The PDK used here is IHP SG13G2 with a modified .lib file: the timing, capacitance and power values were changed, while the .lef, .gds and wire RC files are unchanged. All results below are for the modified .lib, and differ from what the original PDK gives.

==> src/rtl/alu_cmd_sequencer_if.sv <==
// alu_cmd_sequencer_if
//
// Purpose: groups the command port, the ALU-facing drive/return signals and
// the result port of alu_cmd_sequencer into one bundle.
//
// Handshake rule for both cmd_* and res_*: a transfer happens on a rising
// clock edge where valid and ready are both high. The producer holds valid
// and its payload stable until that edge. The consumer may raise or lower
// ready at any time.
//
// Signals:
//   cmd_valid/cmd_ready, cmd_a, cmd_b, cmd_op, cmd_chain  command port
//   alu_a, alu_b, alu_op                                  drive to the ALU
//   alu_result                                            return from the ALU
//   res_valid/res_ready, res_data                         result port
//   fifo_count                                            queued entries
//
// Modports:
//   slave  - the sequencer itself
//   master - the surrounding environment (command source, ALU, result sink)
interface alu_cmd_sequencer_if #(
    parameter int DEPTH = 4
);
    localparam int CNT_W = $clog2(DEPTH) + 1;

    logic             cmd_valid;
    logic             cmd_ready;
    logic [31:0]      cmd_a;
    logic [31:0]      cmd_b;
    logic [1:0]       cmd_op;
    logic             cmd_chain;

    logic [31:0]      alu_a;
    logic [31:0]      alu_b;
    logic [1:0]       alu_op;
    logic [31:0]      alu_result;

    logic             res_valid;
    logic             res_ready;
    logic [31:0]      res_data;

    logic [CNT_W-1:0] fifo_count;

    modport slave (
        input  cmd_valid, cmd_a, cmd_b, cmd_op, cmd_chain,
        input  alu_result,
        input  res_ready,
        output cmd_ready,
        output alu_a, alu_b, alu_op,
        output res_valid, res_data,
        output fifo_count
    );

    modport master (
        output cmd_valid, cmd_a, cmd_b, cmd_op, cmd_chain,
        output alu_result,
        output res_ready,
        input  cmd_ready,
        input  alu_a, alu_b, alu_op,
        input  res_valid, res_data,
        input  fifo_count
    );
endinterface

==> src/rtl/alu_cmd_sequencer.sv <==
// alu_cmd_sequencer
//
// Purpose: command queue and result-capture stage around a 32-bit
// combinational ALU. Commands {a, b, op[, chain]} are accepted over a
// valid/ready handshake into a DEPTH-entry circular FIFO. The head entry is
// driven to the ALU combinationally and, when the result slot is free (or is
// being drained in the same cycle), the ALU result is registered into the
// result port and the head is popped.
//
// Optional feature (macro ALU_CHAIN_EN):
//   defined   - a head entry with chain=1 drives the previous result as
//               operand A instead of its stored a.
//   undefined - cmd_chain is ignored and not stored; no last-result register.
//
// Ports:
//   clk          rising-edge clock
//   rst          synchronous active-high reset
//   bus          alu_cmd_sequencer_if.slave (command, ALU and result signals)
//   dbg_state_o  result-slot state (0 = EMPTY, 1 = FULL)
module alu_cmd_sequencer #(
    parameter int DEPTH = 4
) (
    input  logic                 clk,
    input  logic                 rst,
    alu_cmd_sequencer_if.slave   bus,
    output logic                 dbg_state_o
);
    localparam int PTR_W = $clog2(DEPTH);
    localparam int CNT_W = PTR_W + 1;
    localparam logic [CNT_W-1:0] FULL_CNT = CNT_W'(DEPTH);
    localparam logic [CNT_W-1:0] ONE_CNT  = CNT_W'(1);
    localparam logic [PTR_W-1:0] ONE_PTR  = PTR_W'(1);

    typedef enum logic {
        S_EMPTY = 1'b0,
        S_FULL  = 1'b1
    } state_t;

    state_t           state_q, state_d;
    logic [PTR_W-1:0] wr_ptr_q, wr_ptr_d;
    logic [PTR_W-1:0] rd_ptr_q, rd_ptr_d;
    logic [CNT_W-1:0] count_q, count_d;
    logic [31:0]      res_data_q, res_data_d;

    logic [31:0]      mem_a  [DEPTH];
    logic [31:0]      mem_b  [DEPTH];
    logic [1:0]       mem_op [DEPTH];

    logic             fifo_empty;
    logic             cmd_ready;
    logic             push;
    logic             issue;

`ifdef ALU_CHAIN_EN
    logic             mem_chain [DEPTH];
    logic [31:0]      last_result_q, last_result_d;
`else
    logic             unused_chain;
    assign unused_chain = bus.cmd_chain;
`endif

    assign fifo_empty = (count_q == '0);
    // Registered count only: a pop in the same cycle never frees a slot for
    // a push, so cmd_ready has no path from res_ready.
    assign cmd_ready  = (count_q != FULL_CNT);
    assign push       = bus.cmd_valid && cmd_ready;
    // A new result may be captured when the slot is free or is being read
    // out at this very edge.
    assign issue      = !fifo_empty && ((state_q == S_EMPTY) || bus.res_ready);

    assign bus.cmd_ready  = cmd_ready;
    assign bus.res_valid  = (state_q == S_FULL);
    assign bus.res_data   = res_data_q;
    assign bus.fifo_count = count_q;
    assign dbg_state_o    = state_q;

    // Head entry drives the ALU; zeros when nothing is queued.
    always_comb begin
        bus.alu_a  = '0;
        bus.alu_b  = '0;
        bus.alu_op = '0;
        if (!fifo_empty) begin
            bus.alu_a  = mem_a[rd_ptr_q];
            bus.alu_b  = mem_b[rd_ptr_q];
            bus.alu_op = mem_op[rd_ptr_q];
`ifdef ALU_CHAIN_EN
            if (mem_chain[rd_ptr_q]) begin
                bus.alu_a = last_result_q;
            end
`endif
        end
    end

    // Next-state logic for the result slot, FIFO pointers and count.
    always_comb begin
        state_d    = state_q;
        wr_ptr_d   = wr_ptr_q;
        rd_ptr_d   = rd_ptr_q;
        count_d    = count_q;
        res_data_d = res_data_q;
`ifdef ALU_CHAIN_EN
        last_result_d = last_result_q;
`endif

        if (push) begin
            wr_ptr_d = wr_ptr_q + ONE_PTR;
        end
        if (issue) begin
            rd_ptr_d   = rd_ptr_q + ONE_PTR;
            res_data_d = bus.alu_result;
`ifdef ALU_CHAIN_EN
            last_result_d = bus.alu_result;
`endif
        end

        case ({push, issue})
            2'b10:   count_d = count_q + ONE_CNT;
            2'b01:   count_d = count_q - ONE_CNT;
            default: count_d = count_q;
        endcase

        case (state_q)
            S_EMPTY: begin
                if (issue) begin
                    state_d = S_FULL;
                end
            end
            S_FULL: begin
                // Drained without a replacement: slot becomes free, data held.
                if (bus.res_ready && !issue) begin
                    state_d = S_EMPTY;
                end
            end
            default: state_d = S_EMPTY;
        endcase
    end

    always_ff @(posedge clk) begin
        if (rst) begin
            state_q    <= S_EMPTY;
            wr_ptr_q   <= '0;
            rd_ptr_q   <= '0;
            count_q    <= '0;
            res_data_q <= '0;
`ifdef ALU_CHAIN_EN
            last_result_q <= '0;
`endif
        end else begin
            state_q    <= state_d;
            wr_ptr_q   <= wr_ptr_d;
            rd_ptr_q   <= rd_ptr_d;
            count_q    <= count_d;
            res_data_q <= res_data_d;
`ifdef ALU_CHAIN_EN
            last_result_q <= last_result_d;
`endif
        end
    end

    // Storage needs no reset: the pointers and count decide what is live.
    always_ff @(posedge clk) begin
        if (push) begin
            mem_a[wr_ptr_q]  <= bus.cmd_a;
            mem_b[wr_ptr_q]  <= bus.cmd_b;
            mem_op[wr_ptr_q] <= bus.cmd_op;
`ifdef ALU_CHAIN_EN
            mem_chain[wr_ptr_q] <= bus.cmd_chain;
`endif
        end
    end
endmodule
==> src/flat_wrapper.sv <==
// flat-port wrapper written by rule: the top's interface ports become plain ports
module alu_cmd_sequencer_flat 
#(
    parameter int DEPTH = 4
)
  (clk, rst, dbg_state_o, bus_cmd_valid, bus_cmd_a, bus_cmd_b, bus_cmd_op, bus_cmd_chain, bus_alu_result, bus_res_ready, bus_cmd_ready, bus_alu_a, bus_alu_b, bus_alu_op, bus_res_valid, bus_res_data, bus_fifo_count);
  alu_cmd_sequencer_if #(.DEPTH(DEPTH)) bus_i ();
  input  logic clk;
  input  logic rst;
  output logic dbg_state_o;
  input wire logic [$bits(bus_i.cmd_valid)-1:0] bus_cmd_valid;
  input wire logic [$bits(bus_i.cmd_a)-1:0] bus_cmd_a;
  input wire logic [$bits(bus_i.cmd_b)-1:0] bus_cmd_b;
  input wire logic [$bits(bus_i.cmd_op)-1:0] bus_cmd_op;
  input wire logic [$bits(bus_i.cmd_chain)-1:0] bus_cmd_chain;
  input wire logic [$bits(bus_i.alu_result)-1:0] bus_alu_result;
  input wire logic [$bits(bus_i.res_ready)-1:0] bus_res_ready;
  output wire logic [$bits(bus_i.cmd_ready)-1:0] bus_cmd_ready;
  output wire logic [$bits(bus_i.alu_a)-1:0] bus_alu_a;
  output wire logic [$bits(bus_i.alu_b)-1:0] bus_alu_b;
  output wire logic [$bits(bus_i.alu_op)-1:0] bus_alu_op;
  output wire logic [$bits(bus_i.res_valid)-1:0] bus_res_valid;
  output wire logic [$bits(bus_i.res_data)-1:0] bus_res_data;
  output wire logic [$bits(bus_i.fifo_count)-1:0] bus_fifo_count;
  assign bus_i.cmd_valid = bus_cmd_valid;
  assign bus_i.cmd_a = bus_cmd_a;
  assign bus_i.cmd_b = bus_cmd_b;
  assign bus_i.cmd_op = bus_cmd_op;
  assign bus_i.cmd_chain = bus_cmd_chain;
  assign bus_i.alu_result = bus_alu_result;
  assign bus_i.res_ready = bus_res_ready;
  assign bus_cmd_ready = bus_i.cmd_ready;
  assign bus_alu_a = bus_i.alu_a;
  assign bus_alu_b = bus_i.alu_b;
  assign bus_alu_op = bus_i.alu_op;
  assign bus_res_valid = bus_i.res_valid;
  assign bus_res_data = bus_i.res_data;
  assign bus_fifo_count = bus_i.fifo_count;
  alu_cmd_sequencer #(.DEPTH(DEPTH)) u_core (.clk(clk), .rst(rst), .bus(bus_i), .dbg_state_o(dbg_state_o));
endmodule
==> config.mk <==
export PLATFORM = ihp-sg13g2
export DESIGN_NAME = alu_cmd_sequencer_flat
export DESIGN_NICKNAME = d
export VERILOG_FILES = /design/src/rtl/alu_cmd_sequencer_if.sv /design/src/rtl/alu_cmd_sequencer.sv /design/src/flat_wrapper.sv
export SDC_FILE = /design/constraint.sdc
export NUM_CORES = 1
export LEC_CHECK = 0
export BUFFER_PORTS_ARGS = -buffer_cell sg13g2_buf_2
export CAP_MARGIN = 25
export CORE_MARGIN = 20
export CORE_UTILIZATION = 55
export CTS_CLUSTER_DIAMETER = 100
export DETAILED_ROUTE_END_ITERATION = 12
export LIB_FILES = /design/modified/sg13g2_stdcell_typ_1p20V_25C.lib
export PLACE_DENSITY_LB_ADDON = 0.2
export SETUP_SLACK_MARGIN = 0.4
export SYNTH_ARGS = -nofsm -noshare
export SYNTH_HDL_FRONTEND = slang
export SYNTH_SLANG_ARGS = --single-unit
export TNS_END_PERCENT = 20
==> constraint.sdc <==
create_clock -name clk -period 1.9 [get_ports clk]
set_clock_uncertainty 0.2 [all_clocks]
set_input_delay 0 -clock clk [delete_from_list [all_inputs] [get_ports clk]]
set_output_delay 0 -clock clk [all_outputs]
set_load 0.05 [all_outputs]
==> ihp-sg13g2_excerpts/config.mk <==
# Some lines of ihp-sg13g2/config.mk
# The design's config.mk overrides what is set with ?=.
export DONT_USE_CELLS += \
sg13g2_lgcp_1 \
sg13g2_sighold \
sg13g2_slgcp_1 \
sg13g2_dfrbp_2
export IO_PLACER_V ?= Metal2
export IO_PLACER_H ?= Metal3
export CORE_MARGIN ?= 17.5
export PLACE_DENSITY ?= 0.65
export MIN_ROUTING_LAYER    ?= Metal2
export MAX_ROUTING_LAYER    ?= Metal5
==> ihp-sg13g2_excerpts/tech.lef <==
# Some lines of ihp-sg13g2/lef/sg13g2_tech.lef
LAYER Metal2
  TYPE ROUTING ;
  DIRECTION VERTICAL ;
  PITCH 0.48 ;
  WIDTH 0.20 ;
END Metal2
LAYER Metal3
  TYPE ROUTING ;
  DIRECTION HORIZONTAL ;
  PITCH 0.42 ;
  WIDTH 0.20 ;
END Metal3
LAYER Metal4
  TYPE ROUTING ;
  DIRECTION VERTICAL ;
  PITCH 0.48 ;
  WIDTH 0.20 ;
END Metal4
LAYER Metal5
  TYPE ROUTING ;
  DIRECTION HORIZONTAL ;
  PITCH 0.42 ;
  WIDTH 0.20 ;
END Metal5
# Some lines of ihp-sg13g2/lef/sg13g2_stdcell.lef
SITE CoreSite
  CLASS CORE ;
  SIZE 0.48 BY 3.78 ;
END CoreSite
==> ihp-sg13g2_excerpts/setRC.tcl <==
# Some lines of ihp-sg13g2/setRC.tcl
# Resistance in kohm and capacitance in pF, per um of wire. Final timing uses extracted values instead.
set_layer_rc -layer Metal2 -resistance 2.53519E-03 -capacitance 1.69121E-04
set_layer_rc -layer Metal3 -resistance 1.54329E-03 -capacitance 1.82832E-04
set_layer_rc -layer Metal4 -resistance 6.31424E-04 -capacitance 1.66454E-04
set_layer_rc -layer Metal5 -resistance 6.84051E-04 -capacitance 8.57431E-05
set_wire_rc -signal -resistance 2.07259E-03 -capacitance 1.73072E-04
set_wire_rc -clock -resistance 2.48603E-03 -capacitance 1.44812E-04
==> ihp-sg13g2_excerpts/modified/cells.lib <==
/* modified .lib: these are not the original PDK's values */
/* An excerpt, not the whole library; the values are the modified ones that the flow read. It holds,
   for a selection of cell families, the type with the most instances after synthesis of run 1. Some
   cells of the worst setup path after synthesis of run 1 are included. Some of that path's arcs
   have their delay table, with only the index points near the path's slews and loads. Where several
   tables fit an arc's edges, the slowest sets its delay; tables that set no delay on this path are
   left out. Further tables are examples, with their first few index points only. Other cells,
   attributes and tables are omitted. */
/* /design/modified/sg13g2_stdcell_typ_1p20V_25C.lib (modified) */
library (sg13g2_stdcell_typ_1p20V_25C) {
  delay_model : table_lookup;
  capacitive_load_unit (1,pf);
  leakage_power_unit : "1pW";
  time_unit : "1ns";
  voltage_unit : "1V";
  input_threshold_pct_fall : 50;
  input_threshold_pct_rise : 50;
  nom_voltage : 1.2;
  output_threshold_pct_fall : 50;
  output_threshold_pct_rise : 50;
  slew_lower_threshold_pct_fall : 20;
  slew_lower_threshold_pct_rise : 20;
  slew_upper_threshold_pct_fall : 80;
  slew_upper_threshold_pct_rise : 80;
  power_lut_template (POWER_7x7ds1) {
    variable_1 : input_transition_time;
    variable_2 : total_output_net_capacitance;
  }
  lu_table_template (TIMING_DELAY_7x7ds1) {
    variable_1 : input_net_transition;
    variable_2 : total_output_net_capacitance;
  }
  power_lut_template (passive_POWER_7x1ds1) {
    variable_1 : input_transition_time;
  }
  cell (sg13g2_a21oi_1) {
    area : 9.072;
    cell_leakage_power : 239.257;
    pin (Y) {
      direction : "output";
      function : "!((A1*A2)+B1)";
      timing () {
        related_pin : "A1";
        timing_sense : negative_unate;
        timing_type : combinational;
        cell_rise (TIMING_DELAY_7x7ds1) {
          index_1 ("0.0186, 0.0966, 0.174");
          index_2 ("0.001, 0.0234");
          values ( \
            "0.0675507, 0.257332", \
            "0.104613, 0.304073", \
            "0.124901, 0.343371" \
          );
        }
      }
    }
    pin (A1) {
      direction : "input";
      capacitance : 0.00229058;
    }
    pin (A2) {
      direction : "input";
      capacitance : 0.00231761;
    }
    pin (B1) {
      direction : "input";
      capacitance : 0.0021875;
    }
  }
  cell (sg13g2_buf_8) {
    area : 23.5872;
    cell_leakage_power : 886.643;
    pin (X) {
      direction : "output";
      function : "A";
      timing () {
        related_pin : "A";
        timing_sense : positive_unate;
        timing_type : combinational;
        cell_rise (TIMING_DELAY_7x7ds1) {
          index_1 ("0.0186, 0.0966, 0.174, 0.3294, 0.6408");
          index_2 ("0.001, 0.1872, 0.312");
          values ( \
            "0.0687206, 0.158315, 0.212271", \
            "0.115225, 0.206265, 0.260038", \
            "0.145479, 0.238935, 0.292592", \
            "0.189228, 0.288173, 0.341396", \
            "0.249547, 0.360246, 0.412605" \
          );
        }
      }
    }
    pin (A) {
      direction : "input";
      capacitance : 0.00728091;
    }
  }
  cell (sg13g2_dfrbpq_1) {
    area : 48.9888;
    cell_leakage_power : 801.51;
    pin (Q) {
      direction : "output";
      function : "IQ";
      timing () {
        related_pin : "CLK";
        timing_sense : non_unate;
        timing_type : rising_edge;
        cell_rise (TIMING_DELAY_7x7ds1) {
          index_1 ("0.0186, 0.0966, 0.174");
          index_2 ("0.039, 0.0648, 0.108");
          values ( \
            "0.296657, 0.377151, 0.511038", \
            "0.33951, 0.419604, 0.553579", \
            "0.368112, 0.448193, 0.582127" \
          );
        }
      }
    }
    pin (CLK) {
      direction : "input";
      capacitance : 0.00232653;
      internal_power () {
        rise_power (passive_POWER_7x1ds1) {
          index_1 ("0.0186, 0.0966, 0.174");
          values ( \
            "0.0112677, 0.0108737, 0.0109006" \
          );
        }
      }
    }
    pin (D) {
      direction : "input";
      capacitance : 0.00119248;
    }
    pin (RESET_B) {
      direction : "input";
      capacitance : 0.00427279;
    }
    ff (IQ,IQN) {
      clear : "RESET_B'";
      clocked_on : "CLK";
      next_state : "D";
    }
  }
  cell (sg13g2_inv_1) {
    area : 5.4432;
    cell_leakage_power : 78.754;
    pin (Y) {
      direction : "output";
      function : "!(A)";
      timing () {
        related_pin : "A";
        timing_sense : negative_unate;
        timing_type : combinational;
        cell_rise (TIMING_DELAY_7x7ds1) {
          index_1 ("0.0186, 0.0966, 0.174");
          index_2 ("0.001, 0.0234, 0.039");
          values ( \
            "0.0257059, 0.106121, 0.160171", \
            "0.0497917, 0.159224, 0.215427", \
            "0.0618241, 0.201288, 0.264046" \
          );
        }
      }
    }
    pin (A) {
      direction : "input";
      capacitance : 0.0026954;
    }
  }
  cell (sg13g2_mux2_1) {
    area : 18.144;
    cell_leakage_power : 497.605;
    pin (X) {
      direction : "output";
      function : "(!S*A0)+(S*A1)";
      timing () {
        related_pin : "S";
        timing_sense : negative_unate;
        timing_type : combinational;
        when : "(A0 * !A1)";
        cell_fall (TIMING_DELAY_7x7ds1) {
          index_1 ("0.0186, 0.0966");
          index_2 ("0.001, 0.0234, 0.039");
          values ( \
            "0.113658, 0.167841, 0.197465", \
            "0.141033, 0.195158, 0.224882" \
          );
        }
      }
      internal_power () {
        related_pin : "S";
        rise_power (POWER_7x7ds1) {
          index_1 ("0.0186, 0.0966");
          index_2 ("0.001, 0.0234");
          values ( \
            "0.00671681, 0.00699845", \
            "0.00664922, 0.00691658" \
          );
        }
      }
    }
    pin (A0) {
      direction : "input";
      capacitance : 0.0020298;
    }
    pin (A1) {
      direction : "input";
      capacitance : 0.00210577;
    }
    pin (S) {
      direction : "input";
      capacitance : 0.00368673;
    }
  }
  cell (sg13g2_nand2_1) {
    area : 7.2576;
    cell_leakage_power : 86.9328;
    pin (Y) {
      direction : "output";
      function : "!(A*B)";
      timing () {
        related_pin : "B";
        timing_sense : negative_unate;
        timing_type : combinational;
        cell_fall (TIMING_DELAY_7x7ds1) {
          index_1 ("0.0186, 0.0966");
          index_2 ("0.039, 0.0648");
          values ( \
            "0.24558, 0.380311", \
            "0.293796, 0.42886" \
          );
        }
      }
    }
    pin (A) {
      direction : "input";
      capacitance : 0.00303023;
    }
    pin (B) {
      direction : "input";
      capacitance : 0.00312703;
    }
  }
  cell (sg13g2_nor2b_1) {
    area : 9.072;
    cell_leakage_power : 217.531;
    pin (Y) {
      direction : "output";
      function : "!(A+!B_N)";
      timing () {
        related_pin : "B_N";
        timing_sense : positive_unate;
        timing_type : combinational;
        cell_rise (TIMING_DELAY_7x7ds1) {
          index_1 ("0.0186, 0.0966, 0.174");
          index_2 ("0.001, 0.0234");
          values ( \
            "0.0884254, 0.249935", \
            "0.129678, 0.291492", \
            "0.156196, 0.318233" \
          );
        }
      }
      internal_power () {
        related_pin : "B_N";
        rise_power (POWER_7x7ds1) {
          index_1 ("0.0186, 0.0966");
          index_2 ("0.001, 0.0234, 0.039");
          values ( \
            "0.0038856, 0.00403455, 0.00402391", \
            "0.00379687, 0.00398753, 0.00407096" \
          );
        }
      }
    }
    pin (A) {
      direction : "input";
      capacitance : 0.00245572;
    }
    pin (B_N) {
      direction : "input";
      capacitance : 0.00190338;
    }
  }
  cell (sg13g2_o21ai_1) {
    area : 9.072;
    cell_leakage_power : 273.542;
    pin (Y) {
      direction : "output";
      function : "!((A1+A2)*B1)";
      timing () {
        related_pin : "A1";
        timing_sense : negative_unate;
        timing_type : combinational;
        cell_rise (TIMING_DELAY_7x7ds1) {
          index_1 ("0.0186, 0.0966, 0.174");
          index_2 ("0.001, 0.0234, 0.039");
          values ( \
            "0.082215, 0.275061, 0.40711", \
            "0.117278, 0.314919, 0.447317", \
            "0.140077, 0.349031, 0.481913" \
          );
        }
      }
    }
    pin (A1) {
      direction : "input";
      capacitance : 0.00236009;
    }
    pin (A2) {
      direction : "input";
      capacitance : 0.00233842;
    }
    pin (B1) {
      direction : "input";
      capacitance : 0.00224674;
    }
  }
  cell (sg13g2_tiehi) {
    area : 7.2576;
    cell_leakage_power : 74.3246;
    pin (L_HI) {
      direction : "output";
      function : "1";
    }
  }
  cell (sg13g2_xnor2_1) {
    area : 14.5152;
    cell_leakage_power : 276.569;
    pin (Y) {
      direction : "output";
      function : "!(A^B)";
      timing () {
        related_pin : "A";
        timing_sense : non_unate;
        timing_type : combinational;
        cell_rise (TIMING_DELAY_7x7ds1) {
          index_1 ("0.0186, 0.0966, 0.174");
          index_2 ("0.001, 0.0234, 0.039");
          values ( \
            "0.0614676, 0.210649, 0.312272", \
            "0.0925897, 0.246999, 0.349033", \
            "0.111923, 0.278395, 0.381311" \
          );
        }
      }
    }
    pin (A) {
      direction : "input";
      capacitance : 0.00460987;
    }
    pin (B) {
      direction : "input";
      capacitance : 0.00417241;
    }
  }
}
The following results are with the modified .lib, not the original.
# Word-level counts from Yosys, hierarchy flattened
# Memory sizes are Yosys's and may differ from the RTL's. A register that Yosys moved wholly into a read port is not among the register bits.
# Cells that the tools add are included.
# Widths: inputs -> output; s select.
[classes]
n_addsub = 4
eq_ne = 3
muxes = 15
bitwise = 1
reduce_logical = 8
[op_table]
columns = ["operator", "count"]
rows = [
  ["$mux 32", 2],
  ["$mux 2", 7],
  ["$pmux 3 s2", 1],
  ["$add 2x1->2 const B", 2],
  ["$mux 1", 4],
  ["$add 3x1->3 const B", 1],
  ["$logic_and 1x1->1", 3],
  ["$logic_not 3->1", 1],
  ["$ne 3x3->1 const B", 1],
  ["$sub 3x1->3 const B", 1],
  ["$eq 2x1->1 const B", 1],
  ["$eq 2x2->1 const B", 1],
  ["$logic_not 1->1", 2],
  ["$pmux 1 s2", 1],
  ["$reduce_bool 2->1", 1],
  ["$logic_or 1x1->1", 1],
  ["$not 1->1", 1],
]
[totals]
ff_bits = 40
mem_bits_rw = 264
in_bits = 103
out_inout_bits = 104
word_cells = 39
memories = 3
[memory_table]
columns = ["name", "words", "word_bits", "rd", "rd_ports_with_merged_regs", "write_ports", "line_no", "source"]
rows = [
  ["u_core.mem_a", 4, 32, 1, 1, 1, "alu_cmd_sequencer.sv:45", "logic [31:0] mem_a [DEPTH];"],
  ["u_core.mem_b", 4, 32, 1, 1, 1, "alu_cmd_sequencer.sv:46", "logic [31:0] mem_b [DEPTH];"],
  ["u_core.mem_op", 4, 2, 1, 1, 1, "alu_cmd_sequencer.sv:47", "logic [1:0] mem_op [DEPTH];"],
]

# Longest topological paths before layout
# Gate-level depths: netlist of run 1.
[depth]
depth_word = 7
ltp_mapped = 9
ltp_nobuf = 4

# Worst setup path before layout of run 1
# Ideal clock, no wire load.
[synth_path]
path_kind = "register -> register"
startpoint = "register u_core.count_q[2] (netlist: u_core.bus.fifo_count[2])"
endpoint = "memory u_core.mem_a[0][0]"
setup_ns = 0.134
arrival_ns = 1.665
required_ns = 1.566
slack_ns = -0.099
stages_incl_launch_ff = 9
path_buffers = 4
synth_period_minus_slack_ns = 1.999
path_cell_list = "dfrbpq_1 -> buf_8 -> nor2b_1 -> nand2_1 -> nand4_1 -> buf_2 -> buf_8 -> buf_8 -> mux2_1"
[synth_between]
elab_chain_cells = 4
[synth_lines]
columns = ["item", "line_no", "source"]
rows = [
  ["from (decl)", "alu_cmd_sequencer.sv:42", "logic [CNT_W-1:0] count_q, count_d;"],
  ["from (signal assigned)", "alu_cmd_sequencer.sv:152", "count_q <= count_d;"],
  ["$ne 3x3->1", "alu_cmd_sequencer.sv:65", "assign cmd_ready = (count_q != FULL_CNT);"],
  ["named net bus_cmd_ready", "flat_wrapper.sv:18", "output wire logic [$bits(bus_i.cmd_ready)-1:0] bus_cmd_ready;"],
  ["$logic_and 1x1->1", "alu_cmd_sequencer.sv:66", "assign push = bus.cmd_valid && cmd_ready;"],
  ["$mux 1", "alu_cmd_sequencer.sv:162", "if (push) begin"],
  ["$mux 1 (implied by the code)", "alu_cmd_sequencer.sv:163", "mem_a[wr_ptr_q] <= bus.cmd_a;"],
  ["to (decl)", "alu_cmd_sequencer.sv:45", ""],
]
# The timed path passes the listed nets, and every way through them passes these cells.

# The excerpt's cells in the synthesized netlist of run 1
[synth_cell_usage]
columns = ["cell", "count", "area_um2"]
rows = [
  ["dfrbpq_1", 306, 14990.6],
  ["mux2_1", 265, 4808.2],
  ["nor2b_1", 70, 635.0],
  ["nand2_1", 65, 471.7],
  ["a21oi_1", 36, 326.6],
  ["buf_8", 25, 589.7],
  ["inv_1", 6, 32.7],
  ["o21ai_1", 5, 45.4],
  ["xnor2_1", 3, 43.5],
  ["tiehi", 1, 7.3],
  ["other types (11)", 135, 3149.8],
  ["total", 917, 25100.4],
]

# Cell delays on the worst setup path before layout of run 1
# Ideal clock, no wire load.
[synth_path_start]
path_kind = "register -> register"
launch_clock_arrival_ns = 0.0000
[synth_path_arcs]
columns = ["cell", "pins", "edge_in_out", "in_slew_ns", "output_load_pF", "arc_delay_ns"]
rows = [
  ["dfrbpq_1", "CLK -> Q", "rise -> rise", 0.0000, 0.0574, 0.3439],
  ["buf_8", "A -> X", "rise -> rise", 0.2681, 0.0151, 0.1793],
  ["nor2b_1", "B_N -> Y", "rise -> rise", 0.0408, 0.0055, 0.1328],
  ["nand2_1", "B -> Y", "rise -> fall", 0.0836, 0.0530, 0.3591],
  ["nand4_1", "D -> Y", "fall -> rise", 0.3863, 0.0023, 0.1647],
  ["buf_2", "A -> X", "rise -> rise", 0.1251, 0.0119, 0.1471],
  ["buf_8", "A -> X", "rise -> rise", 0.0496, 0.0519, 0.1119],
  ["buf_8", "A -> X", "rise -> rise", 0.0494, 0.0372, 0.1046],
  ["mux2_1", "S -> X", "rise -> fall", 0.0408, 0.0012, 0.1219],
]
[synth_capture]
arrival_ns = 1.6653
required_ns = 1.5662
slack_ns = -0.0992

The following results are with the modified .lib, not the original.
==> results of run 1 <==
==> registers in the layout, indices dropped and copies added (netlist names), named ones only <==
| register | flops |
|---|---|
| u_core.rd_ptr_q | 2 |
| u_core.wr_ptr_q | 2 |
| u_core.mem_b | 128 |
| u_core.mem_a | 128 |
| u_core.mem_op | 8 |
| u_core.bus.res_valid | 1 |
| u_core.bus.fifo_count | 3 |
| u_core.bus.res_data | 32 |
==> metrics by stage <==
| stage | std cells | setup WS [ps] |
|---|---|---|
| floorplan | 1222 | 217 |
| global placement | 1469 | 90.2 |
| detailed placement | 1469 | 69.1 |
| CTS | 1634 | 220 |
| global route | 1655 | 106 |
| finish | 1655 | 231 |
==> where the power goes <==
group	internal, mW	total [mW]	switching, mW
Sequential	11.2	11.7	0.525
Clock	2.08	3.70	1.63
Combinational	1.61	2.85	1.25
Total	14.9	18.3	3.40
==> layer usage <==
metal / share of wire / track usage
Metal2: 0.57 / 0.256
Metal4: 0.029 / 0.00248
Metal5: 0 / 0
Metal3: 0.40 / 0.152
==> final cells by class <==
class / count / area, sq um
multi-input combinational: 532 / 9330
timing repair buffer: 455 / 6680
inverter: 6 / 38.1
tie: 306 / 2220
clock buffer: 50 / 2070
sequential: 306 / 15000
fill: 1422 / 8970
==> what timing repair did <==
item	in CTS	in global routing
setup buffers	14	21
pin swaps	4	14
hold endpoints to repair	304	0
endpoints found under the setup margin	345	354
hold buffers	101	0
gates resized for setup	220	126
gates cloned	0	0
==> worst paths after layout <==
path	endpoint	cells past startpoint	start
worst max-delay path	bus_alu_b[8]	5	flop
worst min register to register	u_core.mem_a[2][7]	1	u_core.mem_a[2][7]
worst max register to register	u_core.mem_b[2][12]	9	u_core.bus.fifo_count[2]
worst min-delay path	u_core.mem_a[2][7]	3	bus_cmd_a[7]
==> worst max-delay path, cell delays in order (launching register included) <==
cell and delay (ps):
dfrbpq_2 320, buf_1 150, buf_4 150, mux4_1 140, nor2b_1 170, buf_8 160
==> cell usage in the layout (no fill, tap or decap), types with 5 or more instances in the layout <==
cell type      netlist  routed
buf_8               25      80
nor2b_2              0      46
a21oi_1             36      27
buf_1               18      58
tiehi                1     306
nand2_2              0       8
mux4_1              66      66
buf_16               0      63
dfrbpq_2             0       5
nor2_1               8       7
buf_4                5      18
dlygate4sd3_1        0     101
o21ai_1              5       5
buf_2               24     185
mux2_1             265     265
nand2_1             65      57
inv_1                6       5
nor2b_1             70      24
dfrbpq_1           306     301
a21oi_2              0       9
==> cells by family after synthesis <==
logic type      synth area share
buf+inv                   0.0416
xor+xnor                 0.00173
compound gates            0.0160
simple gates              0.0515
other cells             0.000289
mux                        0.292
flops                      0.597
==> summary.md, run 1 <==
| Metric | Value |
|---|---|
| Outcome | finished, final reports clean |
| # setup viols final | 0 |
| CTS Sinks | 306 |
| Metal3 wire len | 20700 um |
| RSZ-0062 raised after global routing | true |
| Cells after Synth | 917 |
| Post-DP Area | 0.0290 sq mm |
| Tapcells | 0 |
| Drc violations | 0 |
| DR WL Metal4 | 1490 um |
| Via Count | 9278 |
| R2R Setup Slk | 280 ps |
| Initial antenna violation count | 0 |
| Largest net degree at the start of global routing | 9 |
| FF+latch count, synth | 306 |
| Starting DRC count in detailed routing | 552 |
| Final #Nets | 1758 |
| Worst-path fanout max | 8 |
| Slew HR | 0.892 |
| Leakage Power | 1330 nW |
| Fraction of the yosys area taken by sequential cells | 0.597 |
| PD cells | 517 mW/mm^2 |
| Number of max-cap violations | 0 |
| Crit Path Class | flop to output pin |
| WHS | 91.8 ps |
| HP Class | input port to flop |
| Final wirelength | 51400 um |
| Die X-Extent | 254 um |
| Port buffer count | 205 |
| Rows | 55 |
| Num ports | 207 |
| Area Growth Syn to Fin | 40.8% |
| Startpoint class of the critical path | flop |
| Max frequency | 0.599 GHz |
| Worst-path clk slew | 30 ps |
| Mapped cell area | 0.0251 sq mm |
| Final instance area | 0.0353 sq mm |
| Ant. Diodes | 0 |
| Die Y | 254 um |
| Min cycle time layout | 1670 ps |
| CP endpoint kind | output pin |
| WP data arrival | 1470 ps |
| First-pass GRT wire length | 75200 um |
| Max rail drop VDD | 4.22 mV |
| Worst skew pair latency | 370 ps |
| Share of cells above drive strength 1 | 0.254 |
| Initial Util | 0.567 |
| CTS Buffer Depth | 3 |
| WP data required | 1700 ps |
| Routability cong. | 0.563 |
| Drt first pass iters | 5 |
| Root Buffer | buf_8 |
| Cell variety after synth | 21 |
| Routed Antenna Nets | 0 |
| Final Max Tran Viols | 0 |
| Total CTS buffers | 48 |
| Top FF cell, synth | dfrbpq_1 |
| Core area | 0.0443 sq mm |
| Final hold vios | 0 |
| Area leader, netlist | dfrbpq_1 |
| Wire per inst | 31.1 um |
| Synth area leaders | dfrbpq_1, mux2_1, mux4_1 |
| DP Wirelength | 33900 um |
| Vias in the first global route | 10.1k |
| Clock H-tree levels | 3 |
| Commonest cells post-synth | dfrbpq_1, mux2_1, nor2b_1 |
| Fin util | 0.798 |
| Tot Pwr | 18.3 mW |
| Slew @ Worst Pin | 270 ps |
| Synth warn | 1 |
| Final Cycle Share | 0.878 |
| Gr usage total | 0.0998 |
| Die ar. | 0.0643 sq mm |
| CTS tree | done |
| Vias/cell | 5.61 |
| Top-area cell type share of the netlist area | 0.597 |
| Max-fanout violation count | 0 |
| Avg Synthesized Cell Area | 27.4 sq um |
| Most numerous cell in the Yosys netlist | dfrbpq_1 |
| Metal2 Wirelength | 29300 um |
| Setup TNS | 0 ps |
| Overflow after GRT | 0 |
No activity file was read; power rests on OpenSTA's default activity.
==> run 2: changes to the inputs <==
--- a/config.mk
+++ b/config.mk
@@ -7,8 +7,9 @@
 export LEC_CHECK = 0
 export BUFFER_PORTS_ARGS = -buffer_cell sg13g2_buf_2
 export CAP_MARGIN = 25
+export CORE_ASPECT_RATIO = 0.75
 export CORE_MARGIN = 20
-export CORE_UTILIZATION = 55
+export CORE_UTILIZATION = 45
 export CTS_CLUSTER_DIAMETER = 100
 export DETAILED_ROUTE_END_ITERATION = 12
 export LIB_FILES = /design/modified/sg13g2_stdcell_typ_1p20V_25C.lib
==> constraint.sdc (replaced) <==
create_clock -name clk -period 1.9 [get_ports clk]
set_clock_uncertainty 0.2 [all_clocks]
set_input_delay 0.095 -clock clk [delete_from_list [all_inputs] [get_ports clk]]
set_output_delay 0.095 -clock clk [all_outputs]
set_load 0.05 [all_outputs]
The following results are with the modified .lib, not the original.
==> run 2 against run 1 <==
Largest cell class unchanged. First-iteration DRC count is 48% lower. Power is 0.10% higher. Non-clock buffer count is 4 lower. Die area increased by 19%. Count of clock-buffer cells in the layout is the same. Fmax fell by 0.59%. Sequential share of layout area is 0.16 points lower. Design area up 0.39%. Via count down 6.1%. Cell count decreased by 0.24%. Highest routed layer unchanged.
==> summary.md, run 2 (synthesized netlist as in run 1, its figures left out) <==
| Metric | Value |
|---|---|
| Via Count | 8715 (-6.1%) |
| Clock H-tree levels | 3 (unchanged) |
| Worst hold stages | 5 (+2) |
| Critical Path, Cell by Cell | buf_16 -> buf_16 -> mux4_1 -> nor2b_2 -> buf_8 |
| Max frequency | 0.596 GHz (-0.59%) |
| Total CTS buffers | 48 (unchanged) |
| Vias/cell | 5.28 (-5.8%) |
| Gr usage total | 0.0797 (-0.0201) |
| Setup TNS | 0 ps (unchanged) |
| Final Max Tran Viols | 0 (unchanged) |
| Min cycle time layout | 1680 ps (+9.96 ps) |
| Most frequent cells in the layout | tiehi, dfrbpq_1, mux2_1 |
| # setup viols final | 0 (unchanged) |
| Worst setup margin | 221 ps (-9.96 ps) |
| Capture point of the worst reg-to-reg path | u_core.mem_a[0][6] |
| Final instance area | 0.0355 sq mm (+0.39%) |
| Core area | 0.0545 sq mm (+23%) |
| Share of cells above drive strength 1 | 0.250 (-0.00483) |
| WP data required | 1600 ps (-100 ps) |
| Worst path buffer plus inverter count | 3 (unchanged) |
| WP data arrival | 1380 ps (-90 ps) |
| Initial antenna violation count | 0 (unchanged) |
| Post-DP Area | 0.0290 sq mm (about the same) |
| Outcome | finished, final reports clean |
| Startpoint class of the critical path | flop |
| DP Worst Slack | 144 ps (+74.6 ps) |
| Die X-Extent | 313 um (+23%) |
| Area Growth Syn to Fin | 41.3% |
| Root Buffer | buf_8 |
| Commonest non-fill, non-tap cell in the layout | tiehi |
| Hold path startpoint | bus_cmd_valid |
| Routed Antenna Nets | 0 (unchanged) |
| RSZ-0062 raised after global routing | true |
| Worst-path clk slew | 30 ps (about the same) |
| Crit path top cell by count | buf_16 |
| Crit Path Class | flop to output pin |
| Tot Pwr | 18.3 mW (+0.10%) |
| Ant. Diodes | 0 (unchanged) |
| CTS Sinks | 306 (unchanged) |
| Number of max-cap violations | 0 (unchanged) |
| Fin util | 0.651 (-0.147) |
| Slew @ Worst Pin | 265 ps (-4.36 ps) |
| R2R Setup Slk | 230 ps (-50 ps) |
| R2r startpoint | u_core.bus.fifo_count[1] |
| Final Cycle Share | 0.884 (+0.00524) |
| Worst-path fanout max | 6 (-2) |
| Vias in the first global route | 10.0k (-0.41%) |
| Starting DRC count in detailed routing | 286 (-48%) |
| Final cell count without fillers | 1651 (-0.24%) |
| Final wirelength | 46700 um (-9.1%) |
| Leakage Power | 2100 nW (+58%) |
| Placed cells | 1465 (-0.27%) |
| PD cells | 516 mW/mm^2 (-0.29%) |
| Drt first pass iters | 4 (-1) |
| Routability cong. | 0.542 (-3.8%) |
| Slew HR | 0.894 (+0.00174) |
| Tapcells | 0 (unchanged) |
| First-pass GRT wire length | 71600 um (-4.8%) |
| Drc violations | 0 (unchanged) |
| Die ar. | 0.0765 sq mm (+19%) |
| Hold endpoint | u_core.mem_a[2][14] |
| Max rail drop VDD | 5.50 mV (+30%) |
| CP endpoint kind | output pin |
| Largest net degree at the start of global routing | 9 (unchanged) |
| Port buffer count | 205 (unchanged) |
| CTS Buffer Depth | 3 (unchanged) |
| Initial Util | 0.460 (-0.106) |
| Overflow after GRT | 0 (unchanged) |
| WHS | 51.3 ps (-40.5 ps) |
| # fillers | 2380 (+67%) |
| Die Y | 245 um (-3.6%) |
| Worst skew pair latency | 390 ps (+20 ps) |
| HP Class | input port to flop |
| Num ports | 207 (unchanged) |
| Worst Reg-to-Reg Cells | 7 (-2) |
| Kind of cell adding the most delay to the critical path | buffers and inverters |
| CTS tree | done |
| Wire per inst | 28.3 um (-8.9%) |
| Final hold vios | 0 (unchanged) |
| Max-fanout violation count | 0 (unchanged) |
| DP Wirelength | 34100 um (+0.50%) |
| CP max-delay cell | dfrbpq_2 |
| Final #Nets | 1754 (-0.23%) |
| Worst path max stage delay | 270 ps (-50 ps) |
| Rows | 53 (-3.6%) |
==> run 2: worst max path at each step <==
stage	start	endpoint	depth (start not counted)
CTS	flop	bus_alu_b[9]	5
floorplan	u_core.bus.fifo_count[2]	u_core.mem_a[0][0]	8
global route	flop	bus_alu_a[2]	5
detailed placement	u_core.bus.res_valid	u_core.bus.res_data[4]	5
finish	flop	bus_alu_a[2]	5
global placement	flop	bus_alu_b[13]	5
==> run 2: layout make-up <==
type / instances / area, sq um / area share
flip-flops and latches: 306 / 15000 / 0.423
multi-input cells: 532 / 9320 / 0.263
repair buffers: 451 / 6830 / 0.193
tie cells: 306 / 2220 / 0.0626
clock buffers: 50 / 2070 / 0.0584
inverters: 6 / 32.7 / 0.000921
==> run 2: repair_timing <==
action                                  CTS  global route
pin swaps                                 4             3
endpoints found under the setup margin  338           353
hold endpoints to repair                302             0
hold buffers                            101             0
gates resized for setup                 312            47
setup buffers                            18            17
==> run 2: where the power goes <==
part	internal [mW]	switching, mW
combinational	1.67	1.18
sequential	11.2	0.485
clock	2.08	1.69
==> run 2: routing by layer <==
| layer | part of all wire | GRT usage | routed length, um | vias up |
|---|---|---|---|---|
| Metal5 | 0 | 0 | 0 | - |
| Metal4 | 0.0069 | 0 | 324 | 0 |
| Metal3 | 0.46 | 0.135 | 21500 | 49 |
| Metal2 | 0.53 | 0.190 | 24900 | 3896 |
| Metal1 | - | - | - | 4770 |
==> run 2: tightest hold or removal path, stage by stage <==
cell and delay (ps):
buf_2 90, o21ai_1 110, nor3_2 80, buf_8 120, mux2_1 100
==> run 3: changes to the inputs <==
--- a/config.mk
+++ b/config.mk
@@ -5,16 +5,19 @@
 export SDC_FILE = /design/constraint.sdc
 export NUM_CORES = 1
 export LEC_CHECK = 0
-export BUFFER_PORTS_ARGS = -buffer_cell sg13g2_buf_2
 export CAP_MARGIN = 25
+export CELL_PAD_IN_SITES_DETAIL_PLACEMENT = 1
+export CELL_PAD_IN_SITES_GLOBAL_PLACEMENT = 1
 export CORE_ASPECT_RATIO = 0.75
 export CORE_MARGIN = 20
 export CORE_UTILIZATION = 45
 export CTS_CLUSTER_DIAMETER = 100
 export DETAILED_ROUTE_END_ITERATION = 12
+export DONT_BUFFER_PORTS = 1
 export LIB_FILES = /design/modified/sg13g2_stdcell_typ_1p20V_25C.lib
 export PLACE_DENSITY_LB_ADDON = 0.2
 export SETUP_SLACK_MARGIN = 0.4
+export SLEW_MARGIN = 40
 export SYNTH_ARGS = -nofsm -noshare
 export SYNTH_HDL_FRONTEND = slang
 export SYNTH_SLANG_ARGS = --single-unit
The following results are with the modified .lib, not the original.
==> run 3 against run 2 <==
Design area shrank 3.2%. The flow now finishes with violations (max-fanout violations). Combinational power shrank 4%. Largest power group unchanged. Core utilization shrank 2.1 points. Largest cell class unchanged.
==> summary.md, run 3 (synthesized netlist as in run 1, its figures left out) <==
| Metric | Value |
|---|---|
| DR WL Metal4 | 146 um (-55%) |
| Rows | 53 (unchanged) |
| WP data required | 1950 ps (+350 ps) |
| Overflow after GRT | 0 (unchanged) |
| Final wirelength | 49000 um (+4.8%) |
| Startpoint class of the critical path | flop |
| RSZ-0062 raised after global routing | true |
| Worst-path clk slew | 30 ps (about the same) |
| Final #Nets | 1599 (-8.8%) |
| Psw | 3.37 mW (+0.39%) |
| Core area | 0.0545 sq mm (unchanged) |
| Critical Path, Cell by Cell | buf_1 -> o21ai_1 -> buf_2 -> nor3_2 -> buf_2 -> buf_16 -> buf_2 -> mux2_1 |
| Final Cycle Share | 0.902 (+0.0180) |
| Setup TNS | 0 ps (unchanged) |
| Number of max-cap violations | 0 (unchanged) |
| Starting DRC count in detailed routing | 214 (-25%) |
| Most frequent cells in the layout | tiehi, dfrbpq_1, mux2_1 |
| Routed Antenna Nets | 0 (unchanged) |
| WP data arrival | 1760 ps (+380 ps) |
| Wire per inst | 32.7 um (+16%) |
| Drt first pass iters | 4 (unchanged) |
| Drc violations | 0 (unchanged) |
| Worst skew pair latency | 380 ps (about the same) |
| Crit Path Class | flop to flop |
| Via Count | 8293 (-4.8%) |
| Vias/cell | 5.54 (+5.0%) |
| Post-DP Area | 0.0276 sq mm (-4.8%) |
| Ant. Diodes | 0 (unchanged) |
| Initial antenna violation count | 0 (unchanged) |
| Int Power | 14.9 mW (-0.28%) |
| Slew @ Worst Pin | 1030 ps (+765 ps) |
| Crit path top cell by count | buf_2 |
| Die X-Extent | 313 um (unchanged) |
| Vias in the first global route | 9387 (-6.4%) |
| Combinational share of power | 0.150 (-0.006) |
| Metal3 wire len | 20900 um (-3.0%) |
| DP Wirelength | 34400 um (+0.98%) |
| Gr usage total | 0.0808 (+0.00115) |
| # setup viols final | 0 (unchanged) |
| Worst-path fanout max | 8 (+2) |
| CTS tree | done |
| Total CTS buffers | 48 (unchanged) |
| Max rail drop VDD | 8.09 mV (+47%) |
| Root Buffer | buf_8 |
| HP Class | flop to flop |
| CTS Sinks | 306 (unchanged) |
| Metal2 Wirelength | 27900 um (+12%) |
| Outcome | finished with violations |
| Leakage Power | 2000 nW (-4.6%) |
| Clock H-tree levels | 3 (unchanged) |
| Max-fanout violation count | 1 (+1) |
| Switch share | 0.184 (+0.00100) |
| Slew HR | 0.589 (-0.305) |
| Failing checks | max-fanout violations |
| Clock power frac | 0.205 (about the same) |
| CTS Buffer Depth | 3 (unchanged) |
| First-pass GRT wire length | 71600 um (+0.10%) |
| Initial Util | 0.460 (unchanged) |
| CP max-delay cell | dfrbpq_2 |
| Share of cells above drive strength 1 | 0.211 (-0.0390) |
| Final instance area | 0.0343 sq mm (-3.2%) |
| Largest net degree at the start of global routing | 43 (+34) |
| Worst path max stage delay | 230 ps (-40 ps) |
| PD cells | 532 mW/mm^2 (+3.1%) |
| Die ar. | 0.0765 sq mm (unchanged) |
| Routability cong. | 0.524 (-3.3%) |
| Final Max Tran Viols | 0 (unchanged) |
| Commonest non-fill, non-tap cell in the layout | tiehi |
| CP endpoint kind | flop |
| Highest Signal Layer | Metal4 |
| Sequential Power Share | 0.645 (+0.007) |
| Min cycle time layout | 1710 ps (+34.1 ps) |
| Die Y | 245 um (unchanged) |
| Fin util | 0.630 (-0.0208) |
| Area Growth Syn to Fin | 36.8% |
| Port buffer count | 0 (-100%) |
| Final hold vios | 0 (unchanged) |
| Max frequency | 0.584 GHz (-2.0%) |
| Num ports | 207 (unchanged) |
| Tapcells | 0 (unchanged) |
==> run 3: stage by stage <==
step / std cells / total power [mW] / hold slack, ps / worst slack (ps)
after floorplan: 1222 / 13.4 / 12.1 / 216
after detailed placement: 1309 / 14.0 / -19.0 / 32.2
after global routing: 1496 / 18.9 / 78.7 / 85.2
final: 1496 / 18.3 / 115 / 187
after CTS: 1437 / 18.2 / -449 / 196
after global placement: 1309 / 13.9 / -24.7 / 128
==> run 3: path summary, 6_finish.rpt <==
check                                               from                  end  slack, ps  cells past startpoint
worst max-delay path            u_core.bus.fifo_count[1]  u_core.mem_a[2][20]        190                      8
worst min-delay path                 u_core.mem_b[1][10]  u_core.mem_b[1][10]        120                      1
worst min register to register       u_core.mem_b[1][10]  u_core.mem_b[1][10]        120                      1
worst max register to register  u_core.bus.fifo_count[1]  u_core.mem_a[2][20]        190                      8
==> run 3: critical path, delay by kind of cell, from the launching register on <==
| kind | cells | cell delay (ps) |
|---|---|---|
| flip-flops | 1 | 230 |
| buffers and inverters | 5 | 710 |
| multiplexers | 1 | 160 |
| AND/OR/NAND/NOR | 1 | 190 |
| AO/OA/AOI/OAI | 1 | 80 |
==> run 3: metal layers <==
layer / global-route usage / vias to the layer above
Metal2: 0.202 / 3806
Metal4: 0 / 0
Metal1: - / 4460
Metal3: 0.129 / 27
Metal5: 0 / -
==> run 3: power groups by stage <==
stage	clock, mW	sequential (mW)	combinational (mW)
final	3.74	11.8	2.75
after detailed placement	0	11.9	2.15
after global routing	4.04	11.9	2.97
after CTS	3.82	11.8	2.62
after floorplan	0	11.6	1.80
after global placement	0	11.8	2.10
==> run 3: final cells by class <==
cell class	count	area, sq um
Tie cell	306	2220
Timing Repair Buffer	296	5550
Sequential cell	306	15000
Inverter	6	32.7
Clock buffer	50	2070
Fill cell	2864	20200
Multi-Input combinational cell	532	9470
==> run 3: what timing repair did <==
item	in CTS	in global routing
resized for setup	293	121
cloned	0	0
hold buffers	66	35
pin swaps	1	17
endpoints found under the setup margin	340	352
endpoints found under the hold margin	306	46
setup buffers	12	24
